### config.mk
export PLATFORM = asap7
export DESIGN_NAME = pc_gen_unit_flat
export DESIGN_NICKNAME = d
export VERILOG_FILES = /design/src/rtl/pc_gen_pkg.sv /design/src/rtl/pc_gen_unit_if.sv /design/src/rtl/pc_gen_unit_ckpt_fifo.sv /design/src/rtl/pc_gen_unit.sv /design/src/flat_wrapper.sv
export SDC_FILE = /design/constraint.sdc
export NUM_CORES = 1
export LEC_CHECK = 0
export BUFFER_PORTS_ARGS = -buffer_cell BUFx2_ASAP7_75t_R
export CAP_MARGIN = 30
export CORE_MARGIN = 1
export CORE_UTILIZATION = 39
export CORNER = BC
export CTS_BUF_LIST = BUFx4_ASAP7_75t_R
export CTS_CLUSTER_DIAMETER = 40
export CTS_CLUSTER_SIZE = 40
export DETAILED_ROUTE_END_ITERATION = 10
export HOLD_SLACK_MARGIN = 10.0
export PLACE_DENSITY = 0.61
export SYNTH_ARGS = -nofsm -noshare
export SYNTH_HDL_FRONTEND = slang
export SYNTH_SLANG_ARGS = --single-unit
### constraint.sdc
# times in ps, capacitances in fF
create_clock -name clk -period 287 [get_ports clk]
set_clock_uncertainty 10 [all_clocks]
set_input_delay 43.05 -clock clk [delete_from_list [all_inputs] [get_ports clk]]
set_output_delay 43.05 -clock clk [all_outputs]
set_load 10 [all_outputs]
### src/rtl/pc_gen_pkg.sv
// Shared defaults and types for the PC generation unit: parameter defaults,
// redirect-source encoding and the checkpoint entry layout.
package pc_gen_pkg;

  localparam int unsigned            DEF_XLEN       = 32;
  localparam logic [DEF_XLEN-1:0]    DEF_RESET_PC   = 32'h0;
  localparam int unsigned            DEF_CKPT_DEPTH = 4;
  localparam int unsigned            DEF_ADDR_SHIFT = 2;

  typedef enum logic [1:0] {
    NONE    = 2'd0,
    JB      = 2'd1,
    MISPRED = 2'd2
  } redir_src_e;

  // A checkpoint is the fall-through PC of a predicted-taken branch, i.e. the
  // address fetch must restart from if that branch turns out not taken.
  typedef struct packed {
    logic [DEF_XLEN-1:0] fall_through;
  } ckpt_entry_t;

  function automatic int unsigned ckpt_count_width(input int unsigned depth);
    return $clog2(depth) + 1;
  endfunction

endpackage

### src/rtl/pc_gen_unit_if.sv
// Fetch-control bundle between the pipeline (master) and the PC generator
// (slave): stall/prediction/redirect inputs and PC/flush/checkpoint status.
interface pc_gen_unit_if
  import pc_gen_pkg::*;
#(
  parameter int unsigned XLEN       = DEF_XLEN,
  parameter int unsigned CKPT_DEPTH = DEF_CKPT_DEPTH
);

  logic                            i_stall;
  logic                            i_pred_valid;
  logic [XLEN-1:0]                 i_pred_pc;
  logic                            i_jb_valid;
  logic [XLEN-1:0]                 i_jb_pc;
  logic                            i_res_valid;
  logic                            i_res_mispred;

  logic [XLEN-1:0]                 o_pc;
  logic [XLEN-1:0]                 o_addr;
  logic                            o_pred_taken;
  logic                            o_flush;
  logic                            o_fetch_en;
  logic                            o_ckpt_full;
  logic [$clog2(CKPT_DEPTH):0]     o_ckpt_count;
  logic                            o_underflow;

  modport master (
    output i_stall, i_pred_valid, i_pred_pc, i_jb_valid, i_jb_pc,
           i_res_valid, i_res_mispred,
    input  o_pc, o_addr, o_pred_taken, o_flush, o_fetch_en,
           o_ckpt_full, o_ckpt_count, o_underflow
  );

  modport slave (
    input  i_stall, i_pred_valid, i_pred_pc, i_jb_valid, i_jb_pc,
           i_res_valid, i_res_mispred,
    output o_pc, o_addr, o_pred_taken, o_flush, o_fetch_en,
           o_ckpt_full, o_ckpt_count, o_underflow
  );

endinterface

### src/rtl/pc_gen_unit_ckpt_fifo.sv
// Checkpoint FIFO: holds fall-through PCs of outstanding predicted-taken
// branches in program order, with a whole-queue clear for redirects.
module ckpt_fifo
  import pc_gen_pkg::*;
#(
  parameter int unsigned DEPTH = DEF_CKPT_DEPTH,
  parameter int unsigned WIDTH = DEF_XLEN
) (
  input  logic                       clk,
  input  logic                       rst,
  input  logic                       push_i,
  input  logic                       pop_i,
  input  logic                       clear_i,
  input  logic [WIDTH-1:0]           data_i,
  output logic [WIDTH-1:0]           head_o,
  output logic [$clog2(DEPTH):0]     count_o,
  output logic                       full_o,
  output logic                       empty_o
);

  localparam int unsigned PW = $clog2(DEPTH);
  localparam int unsigned CW = PW + 1;

  logic [WIDTH-1:0] mem_q [DEPTH];
  logic [PW-1:0]    wr_ptr_q, rd_ptr_q;
  logic [CW-1:0]    count_q;
  logic             do_push, do_pop;

  assign empty_o = (count_q == '0);
  assign full_o  = (count_q == CW'(DEPTH));
  assign count_o = count_q;
  assign head_o  = mem_q[rd_ptr_q];

  // A push into a full queue is only legal when the head leaves the same cycle.
  assign do_pop  = pop_i && !empty_o;
  assign do_push = push_i && (!full_o || do_pop);

  always_ff @(posedge clk or posedge rst) begin
    if (rst) begin
      wr_ptr_q <= '0;
      rd_ptr_q <= '0;
      count_q  <= '0;
    end else if (clear_i) begin
      wr_ptr_q <= '0;
      rd_ptr_q <= '0;
      count_q  <= '0;
    end else begin
      if (do_push) wr_ptr_q <= wr_ptr_q + PW'(1);
      if (do_pop)  rd_ptr_q <= rd_ptr_q + PW'(1);
      count_q <= count_q + CW'(do_push) - CW'(do_pop);
    end
  end

  // NOTE: the storage array has no reset; count_q alone decides which slots
  // are meaningful, so clearing the data would only cost reset fan-out.
  always_ff @(posedge clk) begin
    if (do_push && !clear_i) mem_q[wr_ptr_q] <= data_i;
  end

endmodule

### src/rtl/pc_gen_unit.sv
// PC generator: fetch PC register, prediction acceptance, checkpointing of
// predicted-taken branches and redirect (flush) handling for stalls.
module pc_gen_unit
  import pc_gen_pkg::*;
#(
  parameter int unsigned     XLEN       = DEF_XLEN,
  parameter logic [XLEN-1:0] RESET_PC   = XLEN'(DEF_RESET_PC),
  parameter int unsigned     CKPT_DEPTH = DEF_CKPT_DEPTH,
  parameter int unsigned     ADDR_SHIFT = DEF_ADDR_SHIFT
) (
  input  logic          clk,
  input  logic          rst,
  pc_gen_unit_if.slave  bus
);

  localparam int unsigned CW = $clog2(CKPT_DEPTH) + 1;

  logic [XLEN-1:0] pc_q, pc_d, pc_seq;
  logic            pend_valid_q, pend_valid_d;
  logic [XLEN-1:0] pend_tgt_q, pend_tgt_d;
  logic            fetch_en_q, fetch_en_d;
  logic            underflow_q, underflow_d;

  redir_src_e      redir_src;
  logic            redir_in;
  logic [XLEN-1:0] redir_tgt;
  logic            pred_taken;

  logic [XLEN-1:0] ckpt_head;
  logic [CW-1:0]   ckpt_count;
  logic            ckpt_full, ckpt_empty, ckpt_pop;

  assign pc_seq = pc_q + XLEN'(4);

  // NOTE: every signal assigned in always_comb gets a default first so no
  // path through the block leaves it unassigned and infers a latch.
  always_comb begin
    redir_src = NONE;
    if (bus.i_res_valid && bus.i_res_mispred && !ckpt_empty) redir_src = MISPRED;
    else if (bus.i_jb_valid)                                 redir_src = JB;
  end

  assign redir_in  = (redir_src != NONE);
  assign redir_tgt = (redir_src == MISPRED) ? ckpt_head : bus.i_jb_pc;

  assign pred_taken = bus.i_pred_valid && !bus.i_stall && !pend_valid_q &&
                      !redir_in && !ckpt_full;
  assign ckpt_pop   = bus.i_res_valid && !ckpt_empty;

  always_comb begin
    pc_d = pc_q;
    if (pend_valid_q && !bus.i_stall) pc_d = pend_tgt_q;
    else if (bus.i_stall)             pc_d = pc_q;
    else if (pred_taken)              pc_d = bus.i_pred_pc;
    else                              pc_d = pc_seq;
  end

  // A newer redirect replaces an older one even while the pipe is stalled.
  always_comb begin
    pend_valid_d = pend_valid_q;
    pend_tgt_d   = pend_tgt_q;
    if (redir_in) begin
      pend_valid_d = 1'b1;
      pend_tgt_d   = redir_tgt;
    end else if (pend_valid_q && !bus.i_stall) begin
      pend_valid_d = 1'b0;
    end
  end

  assign fetch_en_d  = fetch_en_q || !bus.i_stall;
  assign underflow_d = underflow_q || (bus.i_res_valid && ckpt_empty);

  // NOTE: state registers use non-blocking assignments so every flop samples
  // the pre-edge values regardless of statement order.
  always_ff @(posedge clk or posedge rst) begin
    if (rst) begin
      pc_q         <= RESET_PC;
      pend_valid_q <= 1'b0;
      pend_tgt_q   <= '0;
      fetch_en_q   <= 1'b0;
      underflow_q  <= 1'b0;
    end else begin
      pc_q         <= pc_d;
      pend_valid_q <= pend_valid_d;
      pend_tgt_q   <= pend_tgt_d;
      fetch_en_q   <= fetch_en_d;
      underflow_q  <= underflow_d;
    end
  end

  ckpt_fifo #(
    .DEPTH (CKPT_DEPTH),
    .WIDTH (XLEN)
  ) u_ckpt_fifo (
    .clk     (clk),
    .rst     (rst),
    .push_i  (pred_taken),
    .pop_i   (ckpt_pop),
    .clear_i (redir_in),
    .data_i  (pc_seq),
    .head_o  (ckpt_head),
    .count_o (ckpt_count),
    .full_o  (ckpt_full),
    .empty_o (ckpt_empty)
  );

  assign bus.o_pc         = pc_q;
  assign bus.o_addr       = pc_q >> ADDR_SHIFT;
  assign bus.o_pred_taken = pred_taken;
  assign bus.o_flush      = pend_valid_q;
  assign bus.o_fetch_en   = fetch_en_q;
  assign bus.o_ckpt_full  = ckpt_full;
  assign bus.o_ckpt_count = ckpt_count;
  assign bus.o_underflow  = underflow_q;

endmodule

### src/flat_wrapper.sv
// flat-port wrapper written by rule: the top's interface ports become plain ports
module pc_gen_unit_flat import pc_gen_pkg::*;
#(
  parameter int unsigned     XLEN       = DEF_XLEN,
  parameter logic [XLEN-1:0] RESET_PC   = XLEN'(DEF_RESET_PC),
  parameter int unsigned     CKPT_DEPTH = DEF_CKPT_DEPTH,
  parameter int unsigned     ADDR_SHIFT = DEF_ADDR_SHIFT
)
  (clk, rst, bus_i_stall, bus_i_pred_valid, bus_i_pred_pc, bus_i_jb_valid, bus_i_jb_pc, bus_i_res_valid, bus_i_res_mispred, bus_o_pc, bus_o_addr, bus_o_pred_taken, bus_o_flush, bus_o_fetch_en, bus_o_ckpt_full, bus_o_ckpt_count, bus_o_underflow);
  pc_gen_unit_if #(.XLEN(XLEN), .CKPT_DEPTH(CKPT_DEPTH)) bus_i ();
  input  logic clk;
  input  logic rst;
  input wire logic [$bits(bus_i.i_stall)-1:0] bus_i_stall;
  input wire logic [$bits(bus_i.i_pred_valid)-1:0] bus_i_pred_valid;
  input wire logic [$bits(bus_i.i_pred_pc)-1:0] bus_i_pred_pc;
  input wire logic [$bits(bus_i.i_jb_valid)-1:0] bus_i_jb_valid;
  input wire logic [$bits(bus_i.i_jb_pc)-1:0] bus_i_jb_pc;
  input wire logic [$bits(bus_i.i_res_valid)-1:0] bus_i_res_valid;
  input wire logic [$bits(bus_i.i_res_mispred)-1:0] bus_i_res_mispred;
  output wire logic [$bits(bus_i.o_pc)-1:0] bus_o_pc;
  output wire logic [$bits(bus_i.o_addr)-1:0] bus_o_addr;
  output wire logic [$bits(bus_i.o_pred_taken)-1:0] bus_o_pred_taken;
  output wire logic [$bits(bus_i.o_flush)-1:0] bus_o_flush;
  output wire logic [$bits(bus_i.o_fetch_en)-1:0] bus_o_fetch_en;
  output wire logic [$bits(bus_i.o_ckpt_full)-1:0] bus_o_ckpt_full;
  output wire logic [$bits(bus_i.o_ckpt_count)-1:0] bus_o_ckpt_count;
  output wire logic [$bits(bus_i.o_underflow)-1:0] bus_o_underflow;
  assign bus_i.i_stall = bus_i_stall;
  assign bus_i.i_pred_valid = bus_i_pred_valid;
  assign bus_i.i_pred_pc = bus_i_pred_pc;
  assign bus_i.i_jb_valid = bus_i_jb_valid;
  assign bus_i.i_jb_pc = bus_i_jb_pc;
  assign bus_i.i_res_valid = bus_i_res_valid;
  assign bus_i.i_res_mispred = bus_i_res_mispred;
  assign bus_o_pc = bus_i.o_pc;
  assign bus_o_addr = bus_i.o_addr;
  assign bus_o_pred_taken = bus_i.o_pred_taken;
  assign bus_o_flush = bus_i.o_flush;
  assign bus_o_fetch_en = bus_i.o_fetch_en;
  assign bus_o_ckpt_full = bus_i.o_ckpt_full;
  assign bus_o_ckpt_count = bus_i.o_ckpt_count;
  assign bus_o_underflow = bus_i.o_underflow;
  pc_gen_unit #(.XLEN(XLEN), .RESET_PC(RESET_PC), .CKPT_DEPTH(CKPT_DEPTH), .ADDR_SHIFT(ADDR_SHIFT)) u_core (.clk(clk), .rst(rst), .bus(bus_i));
endmodule
# Word-level counts from Yosys, hierarchy flattened
# Memory sizes are Yosys's and may differ from the RTL's.
# Cells that the tools add are included.
# op_classes
add_sub_neg,5
n_eq_ne,3
muxes,15
reduce_logical,25
# op_table
op,count
two-way mux 32 bit,4
"adder 32 x 3 -> 32 bit, second input constant",1
logical AND 1 bit,12
two-way mux 2 bit,5
nonzero test 2 bit,4
zero test 1 bit,5
two-way mux 1 bit,5
"adder 2 x 1 -> 2 bit, second input constant",2
adder 3 x 1 -> 3 bit,1
"== test 3 bit, second input constant",1
zero test 3 bit,1
logical OR 1 bit,3
two-way mux 3 bit,1
subtractor 3 x 1 -> 3 bit,1
"== test 2 bit, second input constant",1
"!= test 2 x 1 -> 1 bit, second input constant",1
# totals
regBits,74
ramBits,128
in_bits,71
output_inout_bits,72
wordCells,57
memories,1
# mem_list
name,depth,word_bits,read_ports,rd_clocked_by_memory_dff,write_ports,line,text
u_core.u_ckpt_fifo.mem_q,4,32,1,0,1,pc_gen_unit_ckpt_fifo.sv:24,logic [WIDTH-1:0] mem_q [DEPTH];

# Depth between registers and ports, before layout
# Gate-level depths: netlist (run 1).
# logic_depth
ltp_word,12
mapped_depth,11
ltp_nobuf,10

# Cells and area by module
# A second synthesis (run 1) with hierarchy kept.
# hier_totals
hier_cells,1352
area_unflattened_um2,167.699
# by_module_without_submodules
module,instances,cells_each,area_each_um2,seq_area_each_um2
ckpt_fifo,1,803,97.876,39.978
pc_gen_unit,1,549,69.824,25.398

# Worst setup path after synthesis (run 1)
# No wires, ideal clock.
# synth_path
kind,reg2reg
start,"reg u_core.u_ckpt_fifo.count_q[1], in the netlist u_core.u_ckpt_fifo.count_o[1]"
end,"reg u_core.u_ckpt_fifo.count_q[2], in the netlist u_core.u_ckpt_fifo.count_o[2]"
setup_ps,14.7
arrival_time_ps,283.6
required_time_ps,262.3
slack_ps,-21.3
path_stages_with_launch,12
n_path_buf,2
synth_period_minus_slack_ps,308.3
cell_sequence,DFFASRHQNx1 INVx3 OR3x2 INVx3 OR4x1 BUFx6f BUFx2 AND2x2 FAx1 XNOR2x2 XNOR2x2 AND2x2
# synth_between
word_cells_on_any_way,17
cone_classes,add/sub (2); eq/ne (1); mux (2); reduce/logical (12)
# synth_rtl
element,line,text
"start, declared",pc_gen_unit_ckpt_fifo.sv:26,logic [CW-1:0] count_q;
"start signal, assigned",pc_gen_unit_ckpt_fifo.sv:50,count_q <= count_q + CW'(do_push) - CW'(do_pop);
== test 3 bit *,pc_gen_unit_ckpt_fifo.sv:30,assign full_o = (count_q == CW'(DEPTH));
named net bus_o_ckpt_full,flat_wrapper.sv:25,output wire logic [$bits(bus_i.o_ckpt_full)-1:0] bus_o_ckpt_full;
zero test 1 bit *,"pc_gen_unit_ckpt_fifo.sv:36, pc_gen_unit.sv:47",
logical AND 1 bit / logical OR 1 bit (equally long branches),"pc_gen_unit.sv:47, pc_gen_unit_ckpt_fifo.sv:36",
logical AND 1 bit *,pc_gen_unit_ckpt_fifo.sv:36,assign do_push = push_i && (!full_o || do_pop);
adder 3 x 1 -> 3 bit *,pc_gen_unit_ckpt_fifo.sv:50,
subtractor 3 x 1 -> 3 bit *,pc_gen_unit_ckpt_fifo.sv:50,
two-way mux 3 bit *,pc_gen_unit_ckpt_fifo.sv:43,end else if (clear_i) begin
# Mark *: on every way through the listed nets, which the timed path passes. The rest lies on a longest branch.
# A chain may end at the register's enable or synchronous reset.

# Worst setup path in the final report (run 1)
# layout_path
start,"reg u_core.u_ckpt_fifo.count_q[1], in the netlist u_core.u_ckpt_fifo.count_o[1]"
end,out bus_o_pred_taken
# layout_between
elab_chain_cells,8
word_cells_on_any_way,10
cone_classes,eq/ne (1); mux (1); reduce/logical (8)
# layout_rtl
element,line,text
zero test 3 bit,pc_gen_unit_ckpt_fifo.sv:29,assign empty_o = (count_q == '0);
zero test 1 bit,pc_gen_unit.sv:39,if (bus.i_res_valid && bus.i_res_mispred && !ckpt_empty) redir_src = MISPRED;
logical AND 1 bit,pc_gen_unit.sv:39,
two-way mux 2 bit,pc_gen_unit.sv:39,
nonzero test 2 bit,pc_gen_unit.sv:43,assign redir_in = (redir_src != NONE);
zero test 1 bit,pc_gen_unit.sv:47,!redir_in && !ckpt_full;
logical AND 1 bit,pc_gen_unit.sv:46,assign pred_taken = bus.i_pred_valid && !bus.i_stall && !pend_valid_q &&
logical AND 1 bit *,pc_gen_unit.sv:47,
"end, declared",flat_wrapper.sv:22,output wire logic [$bits(bus_i.o_pred_taken)-1:0] bus_o_pred_taken;
# Every way passes the cells marked *; elsewhere a longest branch is shown, timed or not.

==> out/qor.txt, run 1 <==
status - complete, but fails checks
violated checks - setup timing
vias - 12,100
Syn Area/Cell - 0.129 um^2
Net Sw Frac - 40.9%
# Max-Cap Violations - 0
total power draw - 4.24 mW
DIE WIDTH - 22.0 um
Die Ht - 22.0 um
sw power - 1.73 mW
crit-path most repeated cell - INVx4
worst-skew pair later-pin latency - 79 ps
die area - 485 um^2
post-route non-filler standard cell count - 1,710
CTS tree - done
Routed WL per cell - 2.26 um
Vias per Instance - 7.05
CP Cell Sequence - INVx3, OR3x2, INVx4, OR4x2, INVx4, BUFx12f
slew margin rel. - 42.2%
Routability Congestion - 0.541
CP endpoint kind - output pin
post-synthesis cell type count - 46
DP HPWL - 2460 um
CP required - 234 ps
hold crit path type - input pin to register
crit-path max FO - 4
Period minus WS final - 289 ps
input/output buffers - 140
Final Hold Viols - 0
ant diodes - 0
Worst path max stage delay - 64 ps
Area growth syn-to-layout - 18.8%
CP arrival - 236 ps
Post-synth ARST share - 36.6%
Max VDD drop - 0.00666 V
first-pass GRT wire length - 5860 um
Cell Rows - 73
total CTS buffers - 9
Setup TNS Final - -1.59 ps
placed insts - 1,496
synthesis-stage register bit count - 202
DRC viols - 0
cell-internal power - 2.51 mW
H-tree depth - 1
fmax - 3470 MHz
ratio of cells with drive above 1 in the final layout - 43.2%
initial DRC count - 239
GR Overflow Total - 0
post-route ant nets - 0
final setup vio count - 1
initial core utilization - 39.7%
clock share of power - 10.8%
Pre-antenna DRT Iters - 4
DRT Wirelength - 3870 um
Leakage - 113 nW
Comb power frac - 50.3%
total track usage - 9.46%
period utilisation layout - 101%
vias in the first global route - 11,000
Worst-Margin Slew - 185 ps
commonest non-fill, non-tap cell in the layout - BUFx2
Seq pwr share - 38.9%
clock sink count - 202
Placeable Area - 394 um^2
synthesized instance count - 1,213
CP Class - register to output pin
startpoint types - register
nets - 1,634
Slew Viols, Final - 0
I/O Pins - 143
ys flop type - DFFHQNx1
yosys warns - 1
largest net degree at the start of global routing - 129
clk slew on worst S/H paths - 55 ps
Setup WS post-layout - -1.59 ps
maximum buffer depth of the clock tree - 3
unrepaired setup endpoints after global routing - true
filler instances - 2,104
commonest non-fill, non-tap cells in the layout - 331 x BUFx2, 184 x AO21x1, 128 x DFFHQNx1
Syn Std Cell Area - 157 um^2
sequential area share after synthesis - 41.8%
Layout Utilization - 47.2%
PD cells - 22,800 nW/um^2
CP max stage cell - DFFASRHQNx1
Setup WS pre-CTS - 6.48 ps
clock root buffer - BUFx4
-- logic make-up after synthesis --
group | count (synthesis) | share of synthesized area, %
AO/OA/AOI/OAI | 369 | 24.1
other | 2 | 0.0559
AND/OR/NAND/NOR | 368 | 21.2
XOR/XNOR | 28 | 2.92
buffers and inverters | 243 | 9.84
adder cells (fa/ha/maj) | 1 | 0.130
flip-flops | 202 | 41.8
-- layout make-up --
cell class	count	area [um^2]	area share (%)
inverters	128	5.77	3.11
clock inverters	1	0.554	0.298
well taps	146	4.26	2.29
repair inverters	1	0.0583	0.0314
multi-input cells	766	75.7	40.8
flip-flops and latches	202	65.4	35.2
repair buffers	378	29.5	15.9
clock buffers	12	1.22	0.659
tie cells	76	3.32	1.79
-- critical path, delay by kind of cell, from the launching register on --
kind,cells,cell delay [ps]
buf+inv,4,40
simple gates,2,49
flops,1,64
-- power by group through the flow --
| stage | clock [mW] | combinational, mW | sequential, mW |
|---|---|---|---|
| 5_1_grt | 0.489 | 2.21 | 1.67 |
| 2_1_floorplan | 0 | 1.75 | 1.67 |
| 3_3_place_gp | 0 | 2.00 | 1.68 |
| 4_1_cts | 0.463 | 2.13 | 1.65 |
| 6_report | 0.459 | 2.13 | 1.65 |
| 3_5_place_dp | 0 | 2.01 | 1.68 |
-- path summary, 6_finish.rpt --
check	from	endpoint	slack, ps	cells after the start
setup / recovery	u_core.u_ckpt_fifo.count_o[1]	bus_o_pred_taken	-2	6
hold / removal	bus_i_jb_pc[19]	u_core.pend_tgt_q[19]	11	6
setup reg to reg	u_core.u_ckpt_fifo.count_o[1]	u_core.u_ckpt_fifo.mem_q[1][28]	8	9
hold reg to reg	u_core.bus.o_fetch_en	u_core.bus.o_fetch_en	26	1
max in group asynchronous	rst	u_core.bus.o_pc[27]	213	7
min in group asynchronous	rst	u_core.u_ckpt_fifo.count_o[1]	22	7
-- registers in the layout (all words and copies together), names as in the netlist --
| register | cells |
|---|---|
| u_core.u_ckpt_fifo.mem_q | 128 |
| u_core.bus.o_pc | 32 |
| u_core.pend_tgt_q | 32 |
| u_core.u_ckpt_fifo.count_o | 3 |
| u_core.u_ckpt_fifo.rd_ptr_q | 2 |
| u_core.u_ckpt_fifo.wr_ptr_q | 2 |
| u_core.bus.o_fetch_en | 1 |
| u_core.bus.o_flush | 1 |
| u_core.bus.o_underflow | 1 |
-- through the flow --
step / cell area, um^2 / hold slack (ps)
floorplan: 160 / 24.5
global route: 186 / 10.1
finish: 186 / 10.6
CTS: 185 / 10.4
global placement: 169 / 25.9
detailed placement: 169 / 26.1
-- cell usage after synthesis, types with 7 or more instances --
library cell | number | area [um^2]
DFFHQNx1 | 128 | 37.3
OA211x2 | 74 | 8.63
NOR2x1 | 86 | 7.52
DFFASRHQNx1 | 74 | 28.1
INVx1 | 123 | 5.38
XNOR2x2 | 22 | 3.53
BUFx3 | 9 | 0.787
AO21x1 | 184 | 16.1
OA21x2 | 56 | 5.72
AO21x2 | 8 | 0.816
OR3x1 | 61 | 5.34
AND2x2 | 91 | 7.96
OR4x1 | 13 | 1.33
NAND2x1 | 90 | 7.87
BUFx6f | 13 | 1.90
AOI21x1 | 14 | 1.63
OR2x2 | 7 | 0.612
BUFx2 | 92 | 6.71
-- layer usage --
layer	vias up	routed length [um]	track usage (%)
M1	4604	-	-
M2	6681	1510	22.4
M3	673	1930	20.2
M4	97	339	1.46
M5	0	88	1.53
M6	0	0	0
M7	-	0	0
-- what timing repair did --
item	4_1_cts	5_1_grt
cloned	1	0
endpoints found under the hold margin	145	11
pin swaps	3	4
setup buffers	8	0
resized for setup	5	2
hold buffers	181	11
setup endpoints to repair	3	7
No activity file was read; power rests on OpenSTA's default activity.
==> run 2, diff against run 1 <==
ABC_AREA = 1   (was default)
==> run 2 against run 1 <==
The run still ends with setup timing unresolved. Sequential power is essentially flat. First-iteration DRC count shrank 12%. Highest routed layer unchanged. Final cell count increased by 1.5%. Critical path depth grew 6. Fmax fell by 2.9%. Area after synthesis is 0.49% lower. Final area is 3.1% higher. Synthesized cell count fell by 4.0%. Flip-flop and latch count unchanged.
==> out/qor.txt, run 2 <==
CTS tree - done
Die Ht - 22.0 um
synth top area cells - DFFHQNx1 24%, DFFASRHQNx1 18%, AO21x1 15%, OAI21x1 8.1%, NOR2x1 7.0%
Period minus WS final - 297 ps
synthesis-stage register bit count - 202
clock root buffer - BUFx4
startpoint types - register
slew margin rel. - 61.9%
DRC viols - 0
PD cells - 24,100 nW/um^2
total track usage - 9.73%
M4 Wirelength - 415 um
Setup WS post-layout - -10.4 ps
clock sink count - 202
Syn Std Cell Area - 156 um^2
M2 Wirelength - 1640 um
period utilisation layout - 104%
filler instances - 1,989
unrepaired setup endpoints after global routing - true
placed insts - 1,446
I/O Pins - 143
nets - 1,660
CP endpoint kind - register
Worst-Margin Slew - 122 ps
Placeable Area - 393 um^2
ant diodes - 0
maximum buffer depth of the clock tree - 3
H-tree depth - 1
post-synthesis cell type count - 34
Highest Signal Layer - M5
worst-skew pair later-pin latency - 78 ps
post-route ant nets - 0
vias - 12,400
Pre-antenna DRT Iters - 4
Reg area - 65.4 um^2
max FFs per register - 128
total CTS buffers - 9
total power draw - 4.63 mW
DRT Wirelength - 3990 um
Routed WL per cell - 2.30 um
status - complete, but fails checks
commonest non-fill, non-tap cells in the layout - 406 x BUFx2, 266 x AO21x1, 128 x DFFHQNx1
yosys warns - 1
cell with the most instances after synthesis - AO21x1
Area after DPL - 168 um^2
Leakage - 110 nW
Syn Area/Cell - 0.134 um^2
hold crit path type - input pin to register
commonest non-fill, non-tap cell in the layout - BUFx2
Max VDD drop - 0.00828 V
CP arrival - 351 ps
initial core utilization - 39.7%
clk slew on worst S/H paths - 53 ps
Post-synth top cells - 266 x AO21x1, 128 x DFFHQNx1, 124 x NOR2x1, 108 x OAI21x1, 97 x BUFx2
# Max-Cap Violations - 0
input/output buffers - 140
hold_ws - 12.1 ps
DIE WIDTH - 22.0 um
Setup TNS Final - -89.0 ps
CP Class - register to register
Cell Rows - 73
first-pass GRT wire length - 6080 um
post-route non-filler standard cell count - 1,736
Post-synth ARST share - 36.6%
vias in the first global route - 11,300
leading area contributor after synthesis - DFFHQNx1
area share of the largest cell type after synthesis - 24.0%
crit-path max FO - 35
Slew Viols, Final - 0
Multi-input gate area - 78.2 um^2
CP required - 341 ps
register with the highest flop count - u_core.u_ckpt_fifo.mem_q
ys flop type - DFFHQNx1
Final Hold Viols - 0
die area - 483 um^2
Routability Congestion - 0.558
violated checks - setup timing
Final Cell Area - 192 um^2
sequential area share after synthesis - 42.0%
Area growth syn-to-layout - 23.1%
synthesized instance count - 1,164
ratio of cells with drive above 1 in the final layout - 38.0%
GR Overflow Total - 0
final setup vio count - 18
DR WL M3 - 1870 um
fmax - 3360 MHz
initial DRC count - 210
DP HPWL - 2560 um
largest net degree at the start of global routing - 61
Vias per Instance - 7.12
-- run 2: layer usage --
metal	up-vias	GRT usage, %
M7	-	0
M6	0	0
M5	0	1.15
M4	47	2.13
M3	740	19.5
M2	6911	24.5
M1	4664	-
-- run 2: logic make-up after synthesis --
kind of cell               share of synthesized area [%]
AOI/OAI and AO/OA                                   33.3
xor gates and xnor gates                            2.47
adders and majority gates                          0.131
buffers and inverters                               8.19
DFF                                                 42.0
other                                             0.0562
and+or+nand+nor                                     13.8
-- run 2: path summary, 6_finish.rpt --
| kind | depth (start not counted) | end | slack (ps) | startpoint |
|---|---|---|---|---|
| min in group asynchronous | 7 | u_core.pend_tgt_q[2] | 16 | rst |
| worst max-delay path | 12 | u_core.u_ckpt_fifo.mem_q[2][20] | -10 | u_core.u_ckpt_fifo.count_o[0] |
| worst min register to register | 2 | u_core.bus.o_pc[12] | 27 | u_core.pend_tgt_q[12] |
| worst min-delay path | 7 | u_core.pend_tgt_q[7] | 12 | bus_i_jb_pc[7] |
| max in group asynchronous | 8 | u_core.pend_tgt_q[26] | 181 | rst |
| worst max register to register | 12 | u_core.u_ckpt_fifo.mem_q[2][20] | -10 | u_core.u_ckpt_fifo.count_o[0] |
-- run 2: layout make-up --
cell class | count | area share [%]
Sequential cell | 202 | 34.1
Clock buffer | 12 | 0.639
Clock inverter | 1 | 0.289
Tie cell | 76 | 1.73
Multi-Input combinational cell | 770 | 40.8
Inverter | 74 | 1.84
Tap cell | 146 | 2.22
Timing Repair Buffer | 455 | 18.4
-- run 2: what timing repair did --
action,in CTS,in global routing
endpoints found under the setup margin,11,112
hold buffers,256,11
resized for setup,9,17
gates cloned,1,0
pin swaps,7,6
setup buffers,7,2
hold endpoints to repair,144,11
-- run 2: metrics by stage --
step / util (%) / worst slack [ps]
2_1_floorplan: - / -39.3
3_3_place_gp: 42.8 / 7.80
3_5_place_dp: 42.8 / 2.54
4_1_cts: 48.3 / -6.74
5_1_grt: 48.8 / -19.1
6_report: 48.8 / -10.4
-- run 2: critical path, cell delays in order (launching register included) --
cell and delay (ps):
DFFASRHQNx1 57, NAND2x2 19, OAI21x1 14, NOR2x2 12
NOR2x2 10, INVx3 8, NOR2x2 10, BUFx12f 16
BUFx3 23, AND3x4 28, BUFx6f 18, NOR2x1 15
AO21x1 14
-- run 2: where the power goes --
| group | switching, mW | leakage, nW | internal [mW] |
|---|---|---|---|
| registers | 0.209 | 26.2 | 1.46 |
| logic | 1.46 | 82.8 | 1.04 |
| clock network | 0.342 | 1.25 | 0.116 |
| total | 2.01 | 110 | 2.62 |
==> run 3, diff against run 2 <==
CORE_UTILIZATION = 40   (was 39)
PLACE_DENSITY = 0.62   (was 0.61)
==> run 3 against run 2 <==
The run still ends with setup timing unresolved. Critical endpoint is now u_core.u_ckpt_fifo.count_o[2]. Worst hold slack got worse by 2.3 ps. Critical path type unchanged. Largest cell class unchanged. Via count hardly changed. Sequential power about the same. Clock power about the same. Non-clock buffer count is 4 higher. Global-route usage is 0.47 points higher.
==> out/qor.txt, run 3 (synthesized netlist as in run 2, its figures left out) <==
# Max-Cap Violations - 0
Layout Utilization - 50.0%
Routability Congestion - 0.560
Final Cell Area - 191 um^2
initial core utilization - 40.8%
clk slew on worst S/H paths - 56 ps
clock root buffer - BUFx4
Cell Rows - 72
Worst path max stage delay - 57 ps
Placeable Area - 382 um^2
crit-path max FO - 3
Area after DPL - 169 um^2
DIE WIDTH - 21.7 um
fmax - 3400 MHz
largest net degree at the start of global routing - 61
Vias per Instance - 7.11
max FFs per register - 128
Area growth syn-to-layout - 22.7%
H-tree depth - 1
Period minus WS final - 294 ps
CP Cell Sequence - NAND2x2, OAI21x1, NOR2x2, NOR2x2, INVx3, NOR2x2, BUFx3, XOR2x2, OR2x2, FAx1, XOR2x2, XOR2x2, AND2x2
first-pass GRT wire length - 6240 um
Setup WS post-layout - -7.33 ps
clock sink count - 202
input/output buffers - 140
ant diodes - 0
CP endpoint kind - register
period utilisation layout - 103%
CP arrival - 353 ps
CTS tree - done
final setup vio count - 2
slew margin rel. - 59.3%
total power draw - 4.64 mW
vias in the first global route - 11,500
Routed WL per cell - 2.35 um
hold path depth - 7
register with the highest flop count - u_core.u_ckpt_fifo.mem_q
M2 Wirelength - 1610 um
Final Hold Viols - 0
Slew Viols, Final - 0
nets - 1,664
Worst-Margin Slew - 130 ps
vias - 12,400
CP max stage cell - DFFASRHQNx1
filler instances - 2,008
hold crit path type - input pin to register
CP required - 346 ps
M4 Wirelength - 406 um
DP HPWL - 2600 um
total track usage - 10.2%
status - complete, but fails checks
GR Overflow Total - 0
post-route ant nets - 0
maximum buffer depth of the clock tree - 3
Multi-input gate area - 77.6 um^2
hold_ws - 9.80 ps
worst-skew pair later-pin latency - 77 ps
total CTS buffers - 9
R2R cell count - 13
DRC viols - 0
unrepaired setup endpoints after global routing - true
flop-to-flop setup slack - -7 ps
DRT Wirelength - 4090 um
Max VDD drop - 0.00892 V
I/O Pins - 143
ratio of cells with drive above 1 in the final layout - 37.9%
CP Class - register to register
Pre-antenna DRT Iters - 4
Die Ht - 21.7 um
commonest non-fill, non-tap cells in the layout - 404 x BUFx2, 266 x AO21x1, 128 x DFFHQNx1
initial DRC count - 250
Reg area - 65.4 um^2
violated checks - setup timing
die area - 472 um^2
commonest non-fill, non-tap cell in the layout - BUFx2
DR WL M3 - 2010 um
Leakage - 110 nW
startpoint types - register
PD cells - 24,300 nW/um^2
==> run 3: cell count changes in the layout (fill, tap and decap cells not counted) <==
cell | before | now
BUFx3 | 34 | 41
AND3x1 | 16 | 20
AND3x4 | 4 | 0
BUFx10 | 4 | 1
AND2x2 | 26 | 28
AND2x4 | 2 | 0
BUFx2 | 406 | 404
BUFx4f | 0 | 1
BUFx6f | 8 | 9
==> run 3: routing by layer <==
layer / GRT usage, % / share of wire (%) / up-vias
M4: 2.31 / 9.9 / 61
M2: 24.8 / 39 / 6899
M6: 0 / 0 / 2
M3: 21.2 / 49 / 727
M5: 1.13 / 1.5 / 2
M1: - / - / 4672
M7: 0 / 0.073 / -
==> run 3: worst paths after layout <==
kind	from	end
min	bus_i_pred_pc[25]	u_core.bus.o_pc[25]
min reg2reg	u_core.pend_tgt_q[12]	u_core.bus.o_pc[12]
min in group asynchronous	rst	u_core.pend_tgt_q[18]
max in group asynchronous	rst	u_core.bus.o_pc[15]
max reg2reg	u_core.u_ckpt_fifo.count_o[0]	u_core.u_ckpt_fifo.count_o[2]
max	u_core.u_ckpt_fifo.count_o[0]	u_core.u_ckpt_fifo.count_o[2]
==> run 3: worst max-delay path, delay by kind of cell, from the launching register on <==
family | cells | cell delay, ps
compound gates | 1 | 14
simple gates | 6 | 86
xor+xnor | 3 | 73
flops | 1 | 57
buf+inv | 2 | 25
fa+ha+maj | 1 | 18
==> run 3: final cells by class <==
type,count,area share [%]
Clock inverter,1,0.290
Inverter,74,1.85
Timing Repair Buffer,459,18.5
Clock buffer,12,0.641
Tap cell,144,2.20
Tie cell,76,1.74
Multi-Input combinational cell,770,40.6
Sequential cell,202,34.2
==> run 3: what timing repair did <==
action,CTS,global route
gates cloned,1,0
endpoints found under the setup margin,1,46
pin swaps,4,2
setup buffers,5,4
gates resized for setup,7,3
hold buffers,261,4
endpoints found under the hold margin,102,4
==> run 3: where the power goes <==
part	total, mW	internal (mW)	leakage [nW]	switching, mW
clock network	0.461	0.116	1.25	0.345
registers	1.67	1.47	26.2	0.204
logic	2.51	1.04	82.1	1.46
total	4.64	2.63	110	2.01
==> run 3: per-stage QoR <==
stage               TNS, ps  setup slack (ps)  cells
floorplan             -40.4             -39.3   1238
global placement          0              13.0   1451
detailed placement        0              10.8   1451
CTS                   -11.9             -6.07   1731
global route          -36.9             -14.9   1738
finish                -13.3             -7.33   1738
